==> config.mk <==
export PLATFORM = ihp-sg13g2
export DESIGN_NAME = arcino_fetch_fifo_cb
export DESIGN_NICKNAME = d
export VERILOG_FILES = /design/src/rtl/arcino_pkg.sv /design/src/rtl/arcino_fetch_aligner.sv /design/src/rtl/arcino_fetch_fifo_cb.sv
export SDC_FILE = /design/constraint.sdc
export NUM_CORES = 1
export LEC_CHECK = 0
export ABC_CLOCK_PERIOD_IN_PS = 2670
export BUFFER_PORTS_ARGS = -buffer_cell sg13g2_buf_1
export CAP_MARGIN = 20
export CORE_MARGIN = 20
export CORE_UTILIZATION = 30
export DETAILED_ROUTE_END_ITERATION = 8
export PLACE_DENSITY = 0.46
export SYNTH_ARGS = -nofsm -noshare
export SYNTH_HDL_FRONTEND = slang
export SYNTH_SLANG_ARGS = --single-unit
==> constraint.sdc <==
create_clock -name clk_i -period 2.67 [get_ports clk_i]
set_clock_uncertainty 0.1 [all_clocks]
set_input_delay 0.4005 -clock clk_i [delete_from_list [all_inputs] [get_ports clk_i]]
set_output_delay 0.4005 -clock clk_i [all_outputs]
set_load 0.02 [all_outputs]
==> src/rtl/arcino_pkg.sv <==
// Shared fetch-path types: fetch word width, buffered entry layout, RVC length decode.
// Pure declarations; no timing or flow control of its own.
package arcino_pkg;

    localparam int FETCH_W = 32;

    typedef struct packed {
        logic [FETCH_W-1:0] data;
        logic               err;
    } fetch_entry_t;

    function automatic logic is_compressed(input logic [1:0] lo_bits);
        return lo_bits != 2'b11;
    endfunction

endpackage

==> src/rtl/arcino_fetch_aligner.sv <==
// Combinational 16/32-bit realigner over the two head words; zero latency.
// Never stalls: valid_o drops while the second half of a straddling instruction is absent.
module arcino_fetch_aligner
    import arcino_pkg::*;
(
    input  logic [FETCH_W-1:0] w0_i,
    input  logic [FETCH_W-1:0] w1_i,
    input  logic               w0_avail_i,
    input  logic               w1_avail_i,
    input  logic               w0_err_i,
    input  logic               w1_err_i,
    input  logic               pc1_i,
    output logic [FETCH_W-1:0] rdata_o,
    output logic               valid_o,
    output logic               err_o,
    output logic               pop_o,
    output logic [2:0]         pc_inc_o
);

    logic compressed;

    assign compressed = is_compressed(pc1_i ? w0_i[17:16] : w0_i[1:0]);
    assign rdata_o    = pc1_i ? {w1_i[15:0], w0_i[31:16]} : w0_i;
    assign valid_o    = w0_avail_i & (~pc1_i | compressed | w1_avail_i);
    assign err_o      = (w0_avail_i & w0_err_i)
                      | (pc1_i & ~compressed & w1_avail_i & w1_err_i);
    // Only an aligned compressed instruction leaves part of the head word unconsumed.
    assign pop_o      = pc1_i | ~compressed;
    assign pc_inc_o   = compressed ? 3'd2 : 3'd4;

endmodule

==> src/rtl/arcino_fetch_fifo_cb.sv <==
// Circular-buffer fetch FIFO with instruction realignment; zero-latency bypass when empty.
// in_ready_o throttles requests by free-slot headroom; out side is valid/ready.
module arcino_fetch_fifo_cb
    import arcino_pkg::*;
#(
    parameter int DEPTH    = 4,
    parameter int ADDR_W   = 32,
    parameter int HEADROOM = 2
) (
    input  logic                       clk_i,
    input  logic                       rst_i,
    input  logic                       clear_i,
    input  logic [ADDR_W-1:0]          in_addr_i,
    input  logic [31:0]                in_rdata_i,
    input  logic                       in_err_i,
    input  logic                       in_valid_i,
    output logic                       in_ready_o,
    output logic                       out_valid_o,
    input  logic                       out_ready_i,
    output logic [31:0]                out_rdata_o,
    output logic [ADDR_W-1:0]          out_addr_o,
    output logic                       out_err_o,
    output logic                       out_valid_stored_o,
    output logic [$clog2(DEPTH+1)-1:0] count_o
);

    localparam int PTR_W = $clog2(DEPTH);
    localparam int CNT_W = $clog2(DEPTH + 1);

    function automatic logic [PTR_W-1:0] ptr_inc(input logic [PTR_W-1:0] p);
        return (p == PTR_W'(DEPTH - 1)) ? '0 : p + PTR_W'(1);
    endfunction

    fetch_entry_t      mem_q [DEPTH];
    logic [PTR_W-1:0]  rd_ptr_q, rd_ptr_d, wr_ptr_q, wr_ptr_d, rd_ptr_nxt;
    logic [CNT_W-1:0]  count_q, count_d;
    logic [ADDR_W-1:0] pc_q, pc_d, head_pc;
    fetch_entry_t      e0, e1;
    logic              has1, has2, ovf, fire, push, pop_st, wr_en;
    logic              aln_pop;
    logic [2:0]        aln_pc_inc;

    assign rd_ptr_nxt = ptr_inc(rd_ptr_q);
    assign e0         = mem_q[rd_ptr_q];
    assign e1         = mem_q[rd_ptr_nxt];
    assign has1       = count_q != '0;
    assign has2       = count_q >= CNT_W'(2);
    assign head_pc    = has1 ? pc_q : in_addr_i;

    arcino_fetch_aligner u_aligner (
        .w0_i       (has1 ? e0.data : in_rdata_i),
        .w1_i       (has2 ? e1.data : in_rdata_i),
        .w0_avail_i (has1 | in_valid_i),
        .w1_avail_i (has2 | (has1 & in_valid_i)),
        .w0_err_i   (has1 ? e0.err : in_err_i),
        .w1_err_i   (has2 ? e1.err : in_err_i),
        .pc1_i      (head_pc[1]),
        .rdata_o    (out_rdata_o),
        .valid_o    (out_valid_o),
        .err_o      (out_err_o),
        .pop_o      (aln_pop),
        .pc_inc_o   (aln_pc_inc)
    );

    assign out_addr_o         = head_pc;
    assign out_valid_stored_o = has1 & (~pc_q[1] | is_compressed(e0.data[17:16]) | has2);
    assign count_o            = count_q;
    assign in_ready_o         = (DEPTH - int'(count_q)) >= HEADROOM;

    assign fire   = out_valid_o & out_ready_i;
    assign ovf    = in_valid_i & (count_q == CNT_W'(DEPTH));
    // A bypassed word that is fully consumed in its arrival cycle is never stored.
    assign push   = in_valid_i & ~(fire & aln_pop & ~has1);
    assign pop_st = fire & aln_pop & has1;

    always_comb begin
        rd_ptr_d = rd_ptr_q;
        wr_ptr_d = wr_ptr_q;
        count_d  = count_q;
        pc_d     = pc_q;
        wr_en    = 1'b0;
        if (clear_i) begin
            rd_ptr_d = '0;
            wr_ptr_d = '0;
            count_d  = '0;
            pc_d     = {in_addr_i[ADDR_W-1:1], 1'b0};
        end else if (!ovf) begin
            wr_en    = push;
            wr_ptr_d = push ? ptr_inc(wr_ptr_q) : wr_ptr_q;
            rd_ptr_d = pop_st ? rd_ptr_nxt : rd_ptr_q;
            count_d  = count_q + CNT_W'(push) - CNT_W'(pop_st);
            if (fire) begin
                pc_d = head_pc + ADDR_W'(aln_pc_inc);
            end else if (!has1 && in_valid_i) begin
                pc_d = {in_addr_i[ADDR_W-1:1], 1'b0};
            end
        end
    end

    always_ff @(posedge clk_i or posedge rst_i) begin
        if (rst_i) begin
            rd_ptr_q <= '0;
            wr_ptr_q <= '0;
            count_q  <= '0;
            pc_q     <= '0;
        end else begin
            rd_ptr_q <= rd_ptr_d;
            wr_ptr_q <= wr_ptr_d;
            count_q  <= count_d;
            pc_q     <= pc_d;
        end
    end

    // Entries need no reset: count_q alone decides what is live.
    always_ff @(posedge clk_i) begin
        if (wr_en) begin
            mem_q[wr_ptr_q] <= '{data: in_rdata_i, err: in_err_i};
        end
    end

    ovf_never: assert property (@(posedge clk_i) disable iff (rst_i)
        !(in_valid_i && count_q == CNT_W'(DEPTH) && !clear_i));

endmodule

[After elaboration in Yosys (flattened, before gate mapping)]
Memory sizes are Yosys's and may differ from the RTL's.
Cells that the tools add are included.
Cells by class
  add/sub/neg operators: 6
  $lt $le $gt $ge: 2
  equal/unequal tests: 6
  muxes and demuxes: 26
  bitwise logic cells: 26
  reduce and logical (&&, ||, !) cells: 9
Operators with widths (number)
  32-bit 2-to-1 mux: 7
  32-bit by 3-bit adder with 32-bit output: 1
  2-bit 2-to-1 mux: 9
  16-bit 2-to-1 mux: 1
  1-bit AND: 13
  3-bit 2-to-1 mux: 3
  1-bit OR: 8
  1-bit 2-to-1 mux: 6
  2-bit inequality test (second input constant): 3
  2-bit AND reduction: 3
  3-bit nonzero test: 2
  1-bit inverter: 5
  2-bit by 1-bit adder with 2-bit output (second input constant): 2
  2-bit equality test (second input constant): 2
  4-bit by 3-bit >= comparator with 1-bit output (second input constant): 1
  2-bit nonzero test: 2
  3-bit by 3-bit subtractor with 4-bit output (first input constant): 1
  3-bit by 1-bit adder with 3-bit output: 1
  3-bit equality test (second input constant): 1
  3-bit by 2-bit >= comparator with 1-bit output (second input constant): 1
  3-bit by 1-bit subtractor with 3-bit output: 1
  1-bit logical AND: 1
  1-bit logical NOT: 1
Storage, ports and cells
  register bits after elaboration: 39
  bits in writable memories: 132
  bits of input ports: 70
  output and inout port bits: 71
  logic and storage cells: 80
  memories kept: 1
Memory list
  mem_q: depth 4, bits a word 33, rd ports 2, clocked after Yosys merged registers in 0, wr ports 1, RTL line arcino_fetch_fifo_cb.sv:34  | fetch_entry_t mem_q [DEPTH];

[Depth between registers and ports, before layout]
Gate-level depths: netlist of the first run.
  depth after elaboration: 16
  depth in mapped cells: 13
  mapped depth without buffers: 9

[Hierarchy]
From an unflattened synthesis of the first run, not the netlist that was laid out.
Unflattened totals
  cells, all modules: 1090
  area, all modules: 21218.3 um2
Modules (own cells, without submodules)
  arcino_fetch_fifo_cb: times used 1, cells each 1039, area an instance 20322.0 um2, sequential area each 8377.1 um2
  arcino_fetch_aligner: times used 1, cells each 51, area an instance 896.3 um2, sequential area each 0.0 um2

[Worst setup path before layout of the first run]
No wires, ideal clock.
  kind: reg2out
  start point: reg count_q[2], in the netlist count_o[2]
  end point: out out_addr_o[26]
  arrival: 1.609 ns
  data required time: 2.169 ns
  slack: 0.561 ns
  stages on the path, launching flop included: 10
  path buffers: 7
  cells stage by stage: dfrbpq_1 > nor3_2 > buf_4 > buf_2 > buf_1 > buf_2 > buf_1 > buf_2 > buf_2 > mux2_1
Between the ends
  word-level cells in the longest chain between the ends: 2
RTL lines
  start, declared: RTL line arcino_fetch_fifo_cb.sv:36  | logic [CNT_W-1:0] count_q, count_d;
  start signal, assigned: RTL line arcino_fetch_fifo_cb.sv:109  | count_q <= count_d;
  3-bit nonzero test: RTL line arcino_fetch_fifo_cb.sv:46  | assign has1 = count_q != '0;
  32-bit 2-to-1 mux: RTL line arcino_fetch_fifo_cb.sv:48  | assign head_pc = has1 ? pc_q : in_addr_i;
  end, declared: RTL line arcino_fetch_fifo_cb.sv:21  | output logic [ADDR_W-1:0] out_addr_o,
No other way between the ends.

[Final worst setup path of the first run]
  start point: reg rd_ptr_q[0]
  end point: out out_rdata_o[3]
Between the ends
  word-level cells in the longest chain between the ends: 3
RTL lines
  start, declared: RTL line arcino_fetch_fifo_cb.sv:35  | logic [PTR_W-1:0] rd_ptr_q, rd_ptr_d, wr_ptr_q, wr_ptr_d, rd_ptr_nxt;
  start signal, assigned: RTL line arcino_fetch_fifo_cb.sv:107  | rd_ptr_q <= rd_ptr_d;
  memory read 4 x 33 bit
  32-bit 2-to-1 mux: RTL line arcino_fetch_fifo_cb.sv:51  | .w0_i (has1 ? e0.data : in_rdata_i),
  32-bit 2-to-1 mux: RTL line arcino_fetch_aligner.sv:23  | assign rdata_o = pc1_i ? {w1_i[15:0], w0_i[31:16]} : w0_i;
  end, declared: RTL line arcino_fetch_fifo_cb.sv:20  | output logic [31:0] out_rdata_o,
No other way between the ends.

==> results of run 1 <==
metal layers:
metal / global-route usage [%] / vias to the layer above / share of wire, %
Metal2: 17.99 / 4442 / 54
Metal4: 0 / 2 / 1.7
Metal5: 0 / - / 0.0040
Metal1: - / 4901 / -
Metal3: 11.56 / 151 / 44
cell type report:
| cell class | count | area, µm² |
|---|---|---|
| Sequential cell | 171 | 8377 |
| Clock inverter | 11 | 59.88 |
| Fill cell | 4306 | 42790 |
| Timing Repair Buffer | 290 | 2181 |
| Clock buffer | 49 | 1504 |
| Tie cell | 132 | 958.0 |
| Multi-Input combinational cell | 812 | 10900 |
| Inverter | 38 | 219.5 |
per-stage QoR:
step	utilization (%)	worst slack, ns	hold slack, ns	area (µm²)	power [µW]
CTS	36.05	0.01762	0.1100	24150	9907
detailed placement	33.71	0.01182	0.2108	22580	7173
global placement	33.71	0.07121	0.2063	22580	7155
floorplan	-	0.5606	0.1807	21410	6515
finish	36.12	0.1135	0.1533	24200	9827
global route	36.12	0.0002442	0.1245	24200	10280
power by group:
group | switching (µW) | internal (µW)
Clock | 903 | 1790
Sequential | 383 | 4610
Combinational | 1010 | 1120
critical path: cells and delay by family, from the launching register on:
family / cells / cell delay (ns)
muxes: 3 / 0.56
DFF: 1 / 0.32
buffers and inverters: 3 / 0.80
placed cells by master (no fill, tap or decap), types with 17 or more instances in the layout:
master and instances:
nor3_1 26, o21ai_1 134, inv_1 48, a21o_1 18, mux2_1 217, dfrbpq_1 171, buf_1 262, nor2_1 51
and2_1 38, a21oi_1 55, a22oi_1 42, mux4_1 50, nand3_1 17, buf_2 25, tiehi 132, buf_8 34
nand2_1 83
cells by family (layout without fill, tap and decap cells):
kind of cell	count (synthesis)	after routing
flip-flops	171	171
multiplexers	267	267
AND/OR/NAND/NOR	286	286
XOR/XNOR	2	2
AO/OA/AOI/OAI	257	257
other	1	132
buffers and inverters	144	388
worst max path at each step:
stage | startpoint | endpoint | slack [ns] | cells past startpoint
detailed placement | in_addr_i[1] | pc_q[12]$_DFFE_PP0P_ | 0.01 | 11
global placement | in_addr_i[1] | pc_q[12]$_DFFE_PP0P_ | 0.07 | 11
floorplan | count_o[2]$_DFFE_PP0P_ | out_addr_o[26] | 0.56 | 9
CTS | rd_ptr_q[1]$_DFFE_PP0P_ | out_rdata_o[25] | 0.02 | 8
global route | rd_ptr_q[0]$_DFFE_PP0P_ | out_rdata_o[15] | 0.0002 | 6
finish | rd_ptr_q[0]$_DFFE_PP0P_ | out_rdata_o[3] | 0.11 | 6
timing repair:
action | CTS | global route
setup buffers | 0 | 3
gates resized for setup | 3 | 12
pin swaps | 0 | 1
endpoints found under the setup margin | 14 | 45
flip-flops by register name, summed over array words and instances (netlist names):
name      cells
count_o       3
mem_q       132
pc_q         32
rd_ptr_q      2
wr_ptr_q      2
==> impl_summary.log, run 1 <==
INFO  metric synthesized_area_fraction_occupied_by_and_or_nand_nor_cells = 12.29%
INFO  metric reg2reg_setup_slack = between 0.2 and 0.25 ns
INFO  metric grt_antenna_before_repair = 0
INFO  metric die_width = 301.1 µm
INFO  metric cts_buffer_depth = 3
INFO  metric cts.clk_slew.worst_paths = approximately 0.03 ns
INFO  metric rows = 68
INFO  metric synth_top_cells_by_count = mux2_1 (217), dfrbpq_1 (171), o21ai_1 (134)
INFO  metric htree_levels = 5
INFO  metric ant_nets = 0
INFO  metric route.detailed.vias_per_inst = 6.318
INFO  metric min_path_cells = 3
INFO  metric drv.max_cap_violation_count = 0
INFO  metric metal4WireLength = between 800 and 900 µm
INFO  metric min_to = pc_q[31]$_DFFE_PP0P_
INFO  metric worst_slew_pin_slew = 0.4450 ns
INFO  metric critical-path-top-cell-by-count = buf_1
INFO  metric post-route-drc-count = 0
INFO  metric synth-compound-area-share = about 12%
INFO  metric layout_cells_excl_fill = 1503
INFO  metric critical_path.max_stage_delay = approximately 0.35 ns
INFO  metric numCtsBuffers = 49
INFO  metric cts_hold_buf = 0
INFO  metric drv_fanout = 1
INFO  metric metal2Wirelength = 27.18 mm
INFO  metric max-vdd-ir-drop = 10.10 mV
INFO  metric synthToLayoutAreaGrowth = 18.31%
INFO  metric timing.critical_path.arrival = 2.06 ns
INFO  metric dr_wl_metal3 = approximately 22 mm
INFO  metric synth.top_cells.by_area = dfrbpq_1 (41%), mux2_1 (19%), mux4_1 (9.3%), o21ai_1 (5.9%), nand2_1 (2.9%)
INFO  metric grt_max_degree = 17
INFO  metric floorplan.die.height = about 300 µm
INFO  metric dp_cells = 1440
INFO  metric slew_headroom = between 80% and 90%
INFO  metric end_kind = primary output
INFO  metric floorplan.die_area = between 90000 and 100000 µm²
INFO  metric grt-ovfl-total = 0
INFO  metric critical_path.cell_chain = buf_1 > buf_1 > mux4_1 > mux2_1 > mux2_1 > buf_1
INFO  metric setup-tns-final = 0 ns
INFO  metric synth_seq_area_share = 40.96%
INFO  metric via_count_of_the_first_global_routing_pass = 9979
INFO  metric cts-root-buf = buf_8
INFO  metric cp-start-kind = register
INFO  metric later_pin_clock_latency_in_the_skew_report = 0.38 ns
INFO  metric synthDistinctLibCells = 34
INFO  metric post_synth_mux_area_share = 28.56%
INFO  metric violations_in_the_final_reports = fanout limit
INFO  metric initial_core_util = between 30% and 40%
INFO  metric reg2reg_to = mem_q[2][27]$_DFFE_PP_
INFO  metric hold_class = input port to register
INFO  metric cp_data_required_time = 2.17 ns
INFO  metric finish.net_count = roughly 1600
INFO  metric antenna_cells = 0
INFO  metric power-per-cell-area = 406.1 nW/µm²
INFO  metric r2r.worst_path.cells = 12
INFO  metric critPathSlowestCell = buf_1
INFO  metric synthMostInstantiatedCell = mux2_1
INFO  metric post_route_cells_drive_above_1_share = under 10%
INFO  metric dr.pass1.iters = 5
INFO  metric critPathMaxFanout = 8
INFO  metric p_leak = 2.794 µW
INFO  metric synth_top_cell_area_share = 40.96%
INFO  metric slew_viol_final = 0
INFO  metric maximum_achievable_frequency = 391.2 MHz
INFO  metric yosys_register_bits = 171
INFO  metric fin_crit = 2.556 ns
INFO  metric i_o_pin_count = 141
INFO  metric cts_tree = done
INFO  metric drtIter0Drc = around 470
INFO  metric placement.io_buffers = 140
INFO  metric setup_viol = 0
INFO  metric grt_first_pass_wirelength = 74.92 mm
INFO  metric hold_viol = 0
INFO  metric setup_repair_after_global_routing_missed_its_margin = false
INFO  metric cts_num_sinks = 171
INFO  metric post_synth_xor_area_fraction = 0.1419%
INFO  metric launching_point_of_the_worst_reg2reg_path = count_o[1]$_DFFE_PP0P_
INFO  metric post_synth_design_cell_area = 20460 µm²
INFO  metric wl = 50.11 mm
INFO  metric yosys_warnings = 1
INFO  metric syn_avg_cell_area = 18.13 µm²
INFO  metric synth_comb_area_leader = multiplexers
INFO  metric dominantRegCellSynth = dfrbpq_1
INFO  metric timing.hold.worst.start = in_addr_i[31]
INFO  metric timing_worst_setup_path_type = register to primary output
INFO  metric routed_wire_length_per_instance = 33.34 µm
INFO  metric run_status = finished, violations left
INFO  metric hpwl = 39.17 mm
INFO  metric floorplan.tapcells = 0
INFO  metric coreArea = 66990 µm²
INFO  metric netlist.top_cell.by_area = dfrbpq_1
INFO  metric grt_use_total = 7.227%
INFO  metric syn-instance-count = 1128
INFO  metric period_share = 95.75%
INFO  metric place_congestion = 0.4937
INFO  metric vias = 9496
Power figures use the tool's default switching activity.
==> inputs of run 2 (changes only) <==
--- a/config.mk
+++ b/config.mk
@@ -9,9 +9,9 @@
 export BUFFER_PORTS_ARGS = -buffer_cell sg13g2_buf_1
 export CAP_MARGIN = 20
 export CORE_MARGIN = 20
-export CORE_UTILIZATION = 30
+export CORE_UTILIZATION = 53
 export DETAILED_ROUTE_END_ITERATION = 8
-export PLACE_DENSITY = 0.46
+export PLACE_DENSITY = 0.74
 export SYNTH_ARGS = -nofsm -noshare
 export SYNTH_HDL_FRONTEND = slang
 export SYNTH_SLANG_ARGS = --single-unit
==> impl_summary.log, run 2 (same netlist as run 1, synthesis figures left out) <==
INFO  metric run_status = finished, violations left (unchanged)
INFO  metric violations_in_the_final_reports = fanout limit (unchanged)
INFO  metric hold_class = input port to register (unchanged)
INFO  metric slew_viol_final = 0 (unchanged)
INFO  metric cts_buffer_depth = 3 (unchanged)
INFO  metric timing_worst_setup_path_type = register to primary output (unchanged)
INFO  metric grt_use_total = 10.49% (was 7.227%)
INFO  metric grt_antenna_before_repair = 0 (unchanged)
INFO  metric route.detailed.vias_per_inst = 6.619 (was 6.318)
INFO  metric setup_viol = 0 (unchanged)
INFO  metric floorplan.die_area = 55910 µm² (was 90670 µm²)
INFO  metric antenna_cells = 0 (unchanged)
INFO  metric drtIter0Drc = 703 (was 472)
INFO  metric largest-register = mem_q (unchanged)
INFO  metric timing.critical_path.arrival = 2.02 ns (was 2.06 ns)
INFO  metric total_area_of_multi_input_combinational_cells = 10900 µm² (about the same)
INFO  metric i_o_pin_count = 141 (unchanged)
INFO  metric cts.clk_slew.worst_paths = 0.03 ns (about the same)
INFO  metric critPathMaxFanout = 8 (unchanged)
INFO  metric most_common_cell_after_layout_fill_and_taps_aside = buf_1 (unchanged)
INFO  metric max_reg_flops = 132 (unchanged)
INFO  metric regArea = 8379 µm² (was 8377 µm²)
INFO  metric critical-path-top-cell-by-count = buf_1 (unchanged)
INFO  metric later_pin_clock_latency_in_the_skew_report = 0.37 ns (was 0.38 ns)
INFO  metric mostFrequentLayoutCells = buf_1 (244), mux2_1 (216), dfrbpq_1 (170), o21ai_1 (134), tiehi (132) (was buf_1 (262), mux2_1 (217), dfrbpq_1 (171), o21ai_1 (134), tiehi (132))
INFO  metric die_width = 236.5 µm (was 301.1 µm)
INFO  metric min_path_cells = 3 (unchanged)
INFO  metric post_route_cells_drive_above_1_share = 5.405% (was 5.522%)
INFO  metric grt_max_degree = 17 (unchanged)
INFO  metric period_share = 94.33% (was 95.75%)
INFO  metric drv_fanout = 1 (unchanged)
INFO  metric floorplan.die.height = 236.5 µm (was 301.1 µm)
INFO  metric layout_cells_excl_fill = 1480 (was 1503)
INFO  metric via_count_of_the_first_global_routing_pass = 9729 (was 9979)
INFO  metric cts_num_sinks = 171 (unchanged)
INFO  metric end_kind = primary output (unchanged)
INFO  metric setup-tns-final = 0 ns (unchanged)
INFO  metric placement.io_buffers = 140 (unchanged)
INFO  metric critical_path.max_stage_delay = 0.35 ns (about the same)
INFO  metric power-per-cell-area = 408.1 nW/µm² (was 406.1 nW/µm²)
INFO  metric fin_crit = 2.519 ns (was 2.556 ns)
INFO  metric setup_repair_after_global_routing_missed_its_margin = false (unchanged)
INFO  metric dr.pass1.iters = 5 (unchanged)
INFO  metric drv.max_cap_violation_count = 0 (unchanged)
INFO  metric wl = 44.88 mm (was 50.11 mm)
INFO  metric cp-start-kind = register (unchanged)
INFO  metric groute.layer.metal2.usage = 27.54% (was 17.99%)
INFO  metric numCtsBuffers = 49 (unchanged)
INFO  metric max-vdd-ir-drop = 7.365 mV (was 10.10 mV)
INFO  metric metal4WireLength = 2.248 mm (was 867 µm)
INFO  metric cp_data_required_time = 2.17 ns (about the same)
INFO  metric path_buf_inv = 3 (unchanged)
INFO  metric routed_wire_length_per_instance = 30.32 µm (was 33.34 µm)
INFO  metric p_leak = 1.008 µW (was 2.794 µW)
INFO  metric critical_path.cell_chain = buf_1 > buf_1 > mux4_1 > mux2_1 > mux2_1 > buf_1 (unchanged)
INFO  metric grt-ovfl-total = 0 (unchanged)
INFO  metric slew_headroom = 85.38% (was 82.25%)
INFO  metric finish.instance_area = 24000 µm² (was 24200 µm²)
INFO  metric place_congestion = 0.5297 (was 0.4937)
INFO  metric post-route-drc-count = 0 (unchanged)
INFO  metric floorplan.tapcells = 0 (unchanged)
INFO  metric dr_wl_metal3 = 18.68 mm (was 22.06 mm)
INFO  metric grtUsagemetal4 = 0.4324% (was 0%)
INFO  metric metal2Wirelength = 23.93 mm (was 27.18 mm)
INFO  metric hpwl = 34.55 mm (was 39.17 mm)
INFO  metric hold_viol = 0 (unchanged)
INFO  metric cp_num_cells = 6 (unchanged)
INFO  metric rows = 51 (was 68)
INFO  metric worst_slew_pin_slew = 0.3666 ns (was 0.4450 ns)
INFO  metric dp_cells = 1419 (was 1440)
INFO  metric vias = 9796 (was 9496)
INFO  metric grt_use_metal3 = 15.35% (was 11.56%)
INFO  metric finalPower = 9797 µW (was 9827 µW)
INFO  metric cts-root-buf = buf_8 (unchanged)
INFO  metric detailed_place.area = 22410 µm² (was 22580 µm²)
INFO  metric grt_first_pass_wirelength = 68.45 mm (was 74.92 mm)
INFO  metric layout_fillers = 1877 (was 4306)
INFO  metric r2r.worst_path.cells = 11 (was 12)
INFO  metric maximum_achievable_frequency = 397.1 MHz (was 391.2 MHz)
INFO  metric grt_most_used_layer = Metal2 (unchanged)
INFO  metric coreArea = 37750 µm² (was 66990 µm²)
INFO  metric path_delay_family = buffers and inverters (unchanged)
INFO  metric finish.net_count = 1541 (was 1564)
INFO  metric htree_levels = 5 (unchanged)
INFO  metric cts_tree = done (unchanged)
INFO  metric ant_nets = 0 (unchanged)
INFO  metric initial_core_util = 54.18% (was 30.53%)
INFO  metric post-route-util = 63.58% (was 36.12%)
INFO  metric critPathSlowestCell = buf_1 (unchanged)
INFO  metric synthToLayoutAreaGrowth = 17.35% (was 18.31%)
## run 2: cell count changes in the layout (fill, tap and decap cells not counted)
cell and delta:
mux2_2 +1, dfrbpq_1 -1, buf_8 -1, buf_4 -2, buf_1 -18, mux2_1 -1, a21oi_1 +1, nor3_2 +1
a21oi_2 -1, buf_2 -2, dfrbpq_2 +1, nor3_1 -1
## run 2: metrics by stage
stage                     worst slack, ns  hold WS [ns]
after global routing              0.01809        0.1144
after detailed placement           0.1312        0.2108
after CTS                        0.004143        0.1161
after global placement             0.2317        0.2040
final                              0.1514        0.1336
after floorplan                    0.5606        0.1807
## run 2: path summary, 6_finish.rpt
kind                                    startpoint                 endpoint  slack, ns
hold / removal                       in_addr_i[31]     pc_q[31]$_DFFE_PP0P_       0.13
hold reg to reg             mem_q[3][28]$_DFFE_PP_   mem_q[3][28]$_DFFE_PP_       0.22
min in group asynchronous                    rst_i  wr_ptr_q[0]$_DFFE_PP0P_       0.32
max in group asynchronous                    rst_i     pc_q[27]$_DFFE_PP0P_       1.56
setup reg to reg            count_o[0]$_DFFE_PP0P_     pc_q[30]$_DFFE_PP0P_       0.26
setup / recovery           rd_ptr_q[0]$_DFFE_PP0P_           out_rdata_o[2]       0.15
## run 2: power breakdown
part | internal [µW] | switching (µW)
sequential | 4610 | 392
combinational | 1110 | 1000
clock | 1790 | 886
## run 2: cell type report
class,count,area share [%]
Multi-Input combinational cell,812,45.43
Timing Repair Buffer,267,8.246
Clock buffer,49,6.266
Sequential cell,171,34.91
Inverter,38,0.9146
Tie cell,132,3.991
Clock inverter,11,0.2494
## run 2: what timing repair did
| item | CTS | global route |
|---|---|---|
| hold buffers | 0 | 0 |
| pin swaps | 1 | 0 |
| setup endpoints to repair | 10 | 20 |
| gates resized for setup | 2 | 9 |
| setup buffers | 1 | 0 |
## run 2: worst reg2reg max path, delay by kind of cell, from the launching register on
family / cells / stage delay, ns
buffers and inverters: 3 / 0.55
AOI/OAI and AO/OA: 4 / 0.44
and+or+nand+nor: 4 / 0.96
DFF: 1 / 0.23
## run 2: layer usage
layer / up-vias / part of all wire (%)
Metal1: 4855 / -
Metal5: - / 0.027
Metal4: 2 / 5.0
Metal3: 357 / 42
Metal2: 4582 / 53
==> inputs of run 3 (changes only) <==
--- a/config.mk
+++ b/config.mk
@@ -5,13 +5,14 @@
 export SDC_FILE = /design/constraint.sdc
 export NUM_CORES = 1
 export LEC_CHECK = 0
+export ABC_AREA = 1
 export ABC_CLOCK_PERIOD_IN_PS = 2670
 export BUFFER_PORTS_ARGS = -buffer_cell sg13g2_buf_1
 export CAP_MARGIN = 20
 export CORE_MARGIN = 20
 export CORE_UTILIZATION = 53
 export DETAILED_ROUTE_END_ITERATION = 8
-export PLACE_DENSITY = 0.74
+export PLACE_DENSITY = 0.75
 export SYNTH_ARGS = -nofsm -noshare
 export SYNTH_HDL_FRONTEND = slang
 export SYNTH_SLANG_ARGS = --single-unit
==> impl_summary.log, run 3 <==
INFO  metric floorplan.tapcells = 0 (unchanged)
INFO  metric finish.instance_area = 22950 µm² (was 24000 µm²)
INFO  metric cp-start-kind = register (unchanged)
INFO  metric most_common_cell_after_layout_fill_and_taps_aside = buf_1 (unchanged)
INFO  metric synth-compound-area-share = 24.27% (was 12.27%)
INFO  metric maximum_achievable_frequency = 362.1 MHz (was 397.1 MHz)
INFO  metric critPathMaxFanout = 6 (was 8)
INFO  metric drv_fanout = 1 (unchanged)
INFO  metric run_status = finished, violations left (unchanged)
INFO  metric cts_buffer_depth = 3 (unchanged)
INFO  metric drtIter0Drc = 662 (was 703)
INFO  metric floorplan.die.height = 225.4 µm (was 236.5 µm)
INFO  metric yosys_warnings = 1 (unchanged)
INFO  metric syn_avg_cell_area = 13.42 µm² (was 18.13 µm²)
INFO  metric route.detailed.vias_per_inst = 5.836 (was 6.619)
INFO  metric end_kind = register (was primary output)
INFO  metric layout_cells_excl_fill = 1821 (was 1480)
INFO  metric cts.clk_slew.worst_paths = 0.03 ns (about the same)
INFO  metric synthDistinctLibCells = 29 (was 34)
INFO  metric p_leak = 0.7888 µW (was 1.008 µW)
INFO  metric floorplan.die_area = 50790 µm² (was 55910 µm²)
INFO  metric hold_viol = 0 (unchanged)
INFO  metric post_synth_xor_area_fraction = 1.196% (was 0.1419%)
INFO  metric clock_power_share = 19.9% (was 27.3%)
INFO  metric drv.max_cap_violation_count = 0 (unchanged)
INFO  metric synthToLayoutAreaGrowth = 26.00% (was 17.35%)
INFO  metric grt-ovfl-total = 0 (unchanged)
INFO  metric grt_max_degree = 17 (unchanged)
INFO  metric finalPower = 13420 µW (was 9797 µW)
INFO  metric dp_cells = 1733 (was 1419)
INFO  metric wl = 43.13 mm (was 44.88 mm)
INFO  metric setup_repair_after_global_routing_missed_its_margin = true (was false)
INFO  metric cts_hold_buf = 0 (unchanged)
INFO  metric routed_wire_length_per_instance = 23.68 µm (was 30.32 µm)
INFO  metric post_synth_design_cell_area = 18210 µm² (was 20460 µm²)
INFO  metric mostFrequentLayoutCells = buf_1 (333), o21ai_1 (261), nand2_1 (249), dfrbpq_1 (168), inv_1 (160) (was buf_1 (244), mux2_1 (216), dfrbpq_1 (170), o21ai_1 (134), tiehi (132))
INFO  metric vias = 10630 (was 9796)
INFO  metric rows = 48 (was 51)
INFO  metric synth_top_cells_by_count = o21ai_1 (261), nand2_1 (253), dfrbpq_1 (171) (was mux2_1 (217), dfrbpq_1 (171), o21ai_1 (134))
INFO  metric worst_slew_pin_slew = 0.3829 ns (was 0.3666 ns)
INFO  metric cts-root-buf = buf_8 (unchanged)
INFO  metric cp_data_required_time = 2.82 ns (was 2.17 ns)
INFO  metric comb_power_share = 40.4% (was 21.6%)
INFO  metric timing.hold.worst.start = in_addr_i[8] (was in_addr_i[31])
INFO  metric synth.top_cells.by_area = dfrbpq_1 (46%), o21ai_1 (13%), nand2_1 (10%), a21oi_1 (7.1%), inv_1 (4.5%) (was dfrbpq_1 (41%), mux2_1 (19%), mux4_1 (9.3%), o21ai_1 (5.9%), nand2_1 (2.9%))
INFO  metric cts_tree = done (unchanged)
INFO  metric synthMostInstantiatedCell = o21ai_1 (was mux2_1)
INFO  metric launching_point_of_the_worst_reg2reg_path = count_o[2]$_DFFE_PP0P_ (was count_o[0]$_DFFE_PP0P_)
INFO  metric slew_headroom = 84.73% (was 85.38%)
INFO  metric netlist.top_cell.by_area = dfrbpq_1 (unchanged)
INFO  metric synth_seq_area_share = 46.00% (was 40.96%)
INFO  metric detailed_place.area = 21030 µm² (was 22410 µm²)
INFO  metric power_report.internal_total = 8641 µW (was 7516 µW)
INFO  metric i_o_pin_count = 141 (unchanged)
INFO  metric grt_use_total = 11.09% (was 10.49%)
INFO  metric crit_path_start = count_o[2]$_DFFE_PP0P_ (was rd_ptr_q[0]$_DFFE_PP0P_)
INFO  metric cts_num_sinks = 171 (unchanged)
INFO  metric numCtsBuffers = 49 (unchanged)
INFO  metric setup_viol = 7 (was 0)
INFO  metric yosys_register_bits = 171 (unchanged)
INFO  metric postLayoutSetupSlackWorst = -0.09197 ns (was 0.1514 ns)
INFO  metric period_share = 103.4% (was 94.33%)
INFO  metric finish.net_count = 1881 (was 1541)
INFO  metric fin_crit = 2.762 ns (was 2.519 ns)
INFO  metric violations_in_the_final_reports = fanout limit, setup timing (was fanout limit)
INFO  metric timing_worst_setup_path_type = register to register (was register to primary output)
INFO  metric post_route_cells_drive_above_1_share = 6.480% (was 5.405%)
INFO  metric coreArea = 33530 µm² (was 37750 µm²)
INFO  metric antenna_cells = 0 (unchanged)
INFO  metric fin_worst_hold_slack = 0.1559 ns (was 0.1336 ns)
INFO  metric later_pin_clock_latency_in_the_skew_report = 0.37 ns (about the same)
INFO  metric switching_share = 35.59% (was 23.27%)
INFO  metric synthesized_area_fraction_occupied_by_and_or_nand_nor_cells = 19.71% (was 12.29%)
INFO  metric syn-instance-count = 1357 (was 1128)
INFO  metric max_reg_flops = 132 (unchanged)
INFO  metric synth_comb_area_leader = compound AO/OA/AOI/OAI gates (was multiplexers)
INFO  metric initial_core_util = 54.31% (was 54.18%)
INFO  metric dr.pass1.iters = 4 (was 5)
INFO  metric post_synth_mux_area_share = 0.09964% (was 28.56%)
INFO  metric synth_top_cell_area_share = 46.00% (was 40.96%)
INFO  metric via_count_of_the_first_global_routing_pass = 10250 (was 9729)
INFO  metric slew_viol_final = 0 (unchanged)
INFO  metric largest-register = mem_q (unchanged)
INFO  metric timing.critical_path.arrival = 2.91 ns (was 2.02 ns)
INFO  metric share_seq_of_total_power = 39.7% (was 51.1%)
INFO  metric die_width = 225.4 µm (was 236.5 µm)
INFO  metric htree_levels = 5 (unchanged)
INFO  metric hold_class = input port to register (unchanged)
INFO  metric hpwl = 33.33 mm (was 34.55 mm)
INFO  metric net_switching_power = 4774 µW (was 2280 µW)
INFO  metric grt_antenna_before_repair = 0 (unchanged)
INFO  metric dominantRegCellSynth = dfrbpq_1 (unchanged)
INFO  metric max-vdd-ir-drop = 17.14 mV (was 7.365 mV)
INFO  metric grt_first_pass_wirelength = 66.84 mm (was 68.45 mm)
INFO  metric post-route-drc-count = 0 (unchanged)
INFO  metric power-per-cell-area = 584.7 nW/µm² (was 408.1 nW/µm²)
INFO  metric ant_nets = 0 (unchanged)
INFO  metric placement.io_buffers = 140 (unchanged)
INFO  metric setup-tns-final = -0.4829 ns (was 0 ns)
INFO  metric place_congestion = 0.5398 (was 0.5297)
-- run 3: worst paths after layout --
kind	endpoint	slack, ns	depth (start not counted)
min	pc_q[8]$_DFFE_PP0P_	0.16	3
max	pc_q[30]$_DFFE_PP0P_	-0.09	23
max in group asynchronous	pc_q[25]$_DFFE_PP0P_	1.66	4
min reg2reg	mem_q[2][27]$_DFFE_PP_	0.19	2
min in group asynchronous	pc_q[8]$_DFFE_PP0P_	0.27	2
max reg2reg	pc_q[30]$_DFFE_PP0P_	-0.09	23
-- run 3: power by group through the flow --
| stage | Sequential [µW] | Clock [µW] | Combinational, µW |
|---|---|---|---|
| 2_1_floorplan | 5230 | 0 | 3360 |
| 3_3_place_gp | 5320 | 0 | 5000 |
| 3_5_place_dp | 5350 | 0 | 5100 |
| 4_1_cts | 5330 | 2680 | 5240 |
| 5_1_grt | 5400 | 2800 | 5990 |
| 6_report | 5330 | 2670 | 5420 |
-- run 3: area by class of cell --
cell class | instances | area (µm²)
inverters | 152 | 836.4
flip-flops and latches | 171 | 8383
repair buffers | 372 | 2898
fillers | 1719 | 10580
clock buffers | 50 | 1511
multi-input cells | 933 | 8301
tie cells | 132 | 958.0
clock inverters | 11 | 59.88
-- run 3: what timing repair did --
item,in CTS,in global routing
setup buffers,27,12
hold endpoints to repair,0,0
setup endpoints to repair,13,72
gates resized for setup,6,28
pin swaps,1,7
-- run 3: critical path: stages, from the launching register on --
cell and delay [ns]:
dfrbpq_2 0.19, nor2_2 0.07, nand2_2 0.08, o21ai_1 0.18, buf_8 0.13, nand3_1 0.11, nand2_2 0.06, nand2_2 0.06
nand2_2 0.05, nand4_1 0.08, buf_2 0.11, nor3_2 0.09, nand4_1 0.18, nor3_2 0.13, nand4_1 0.17, nor3_2 0.11
nand4_1 0.18, nor3_2 0.15, nand2_2 0.09, nor2_2 0.08, xnor2_1 0.10, nand2_1 0.07, nand2_1 0.05, nand2_1 0.05
-- run 3: routing by layer --
metal   global-route usage (%)  wire [µm]  vias to the layer above
Metal2                   27.79      21960                     4842
Metal5                  0.1290        137                        -
Metal3                   17.37      18920                      352
Metal1                       -          -                     5431
Metal4                  0.2238       2113                        2
-- run 3: cells by family (layout without fill, tap and decap cells) --
kind of cell              Yosys count  count (layout)
AOI/OAI and AO/OA                 465             465
and+or+nand+nor                   452             452
buffers and inverters             252             585
DFF                               171             171
xor gates and xnor gates           15              15
other                               1             132
muxes                               1               1
-- run 3: metrics by stage --
stage,utilization [%],worst slack [ns]
5_1_grt,68.44,-0.3682
3_5_place_dp,62.72,-0.2437
3_3_place_gp,62.69,-0.1429
6_report,68.44,-0.09197
2_1_floorplan,-,-0.3027
4_1_cts,68.02,-0.02875
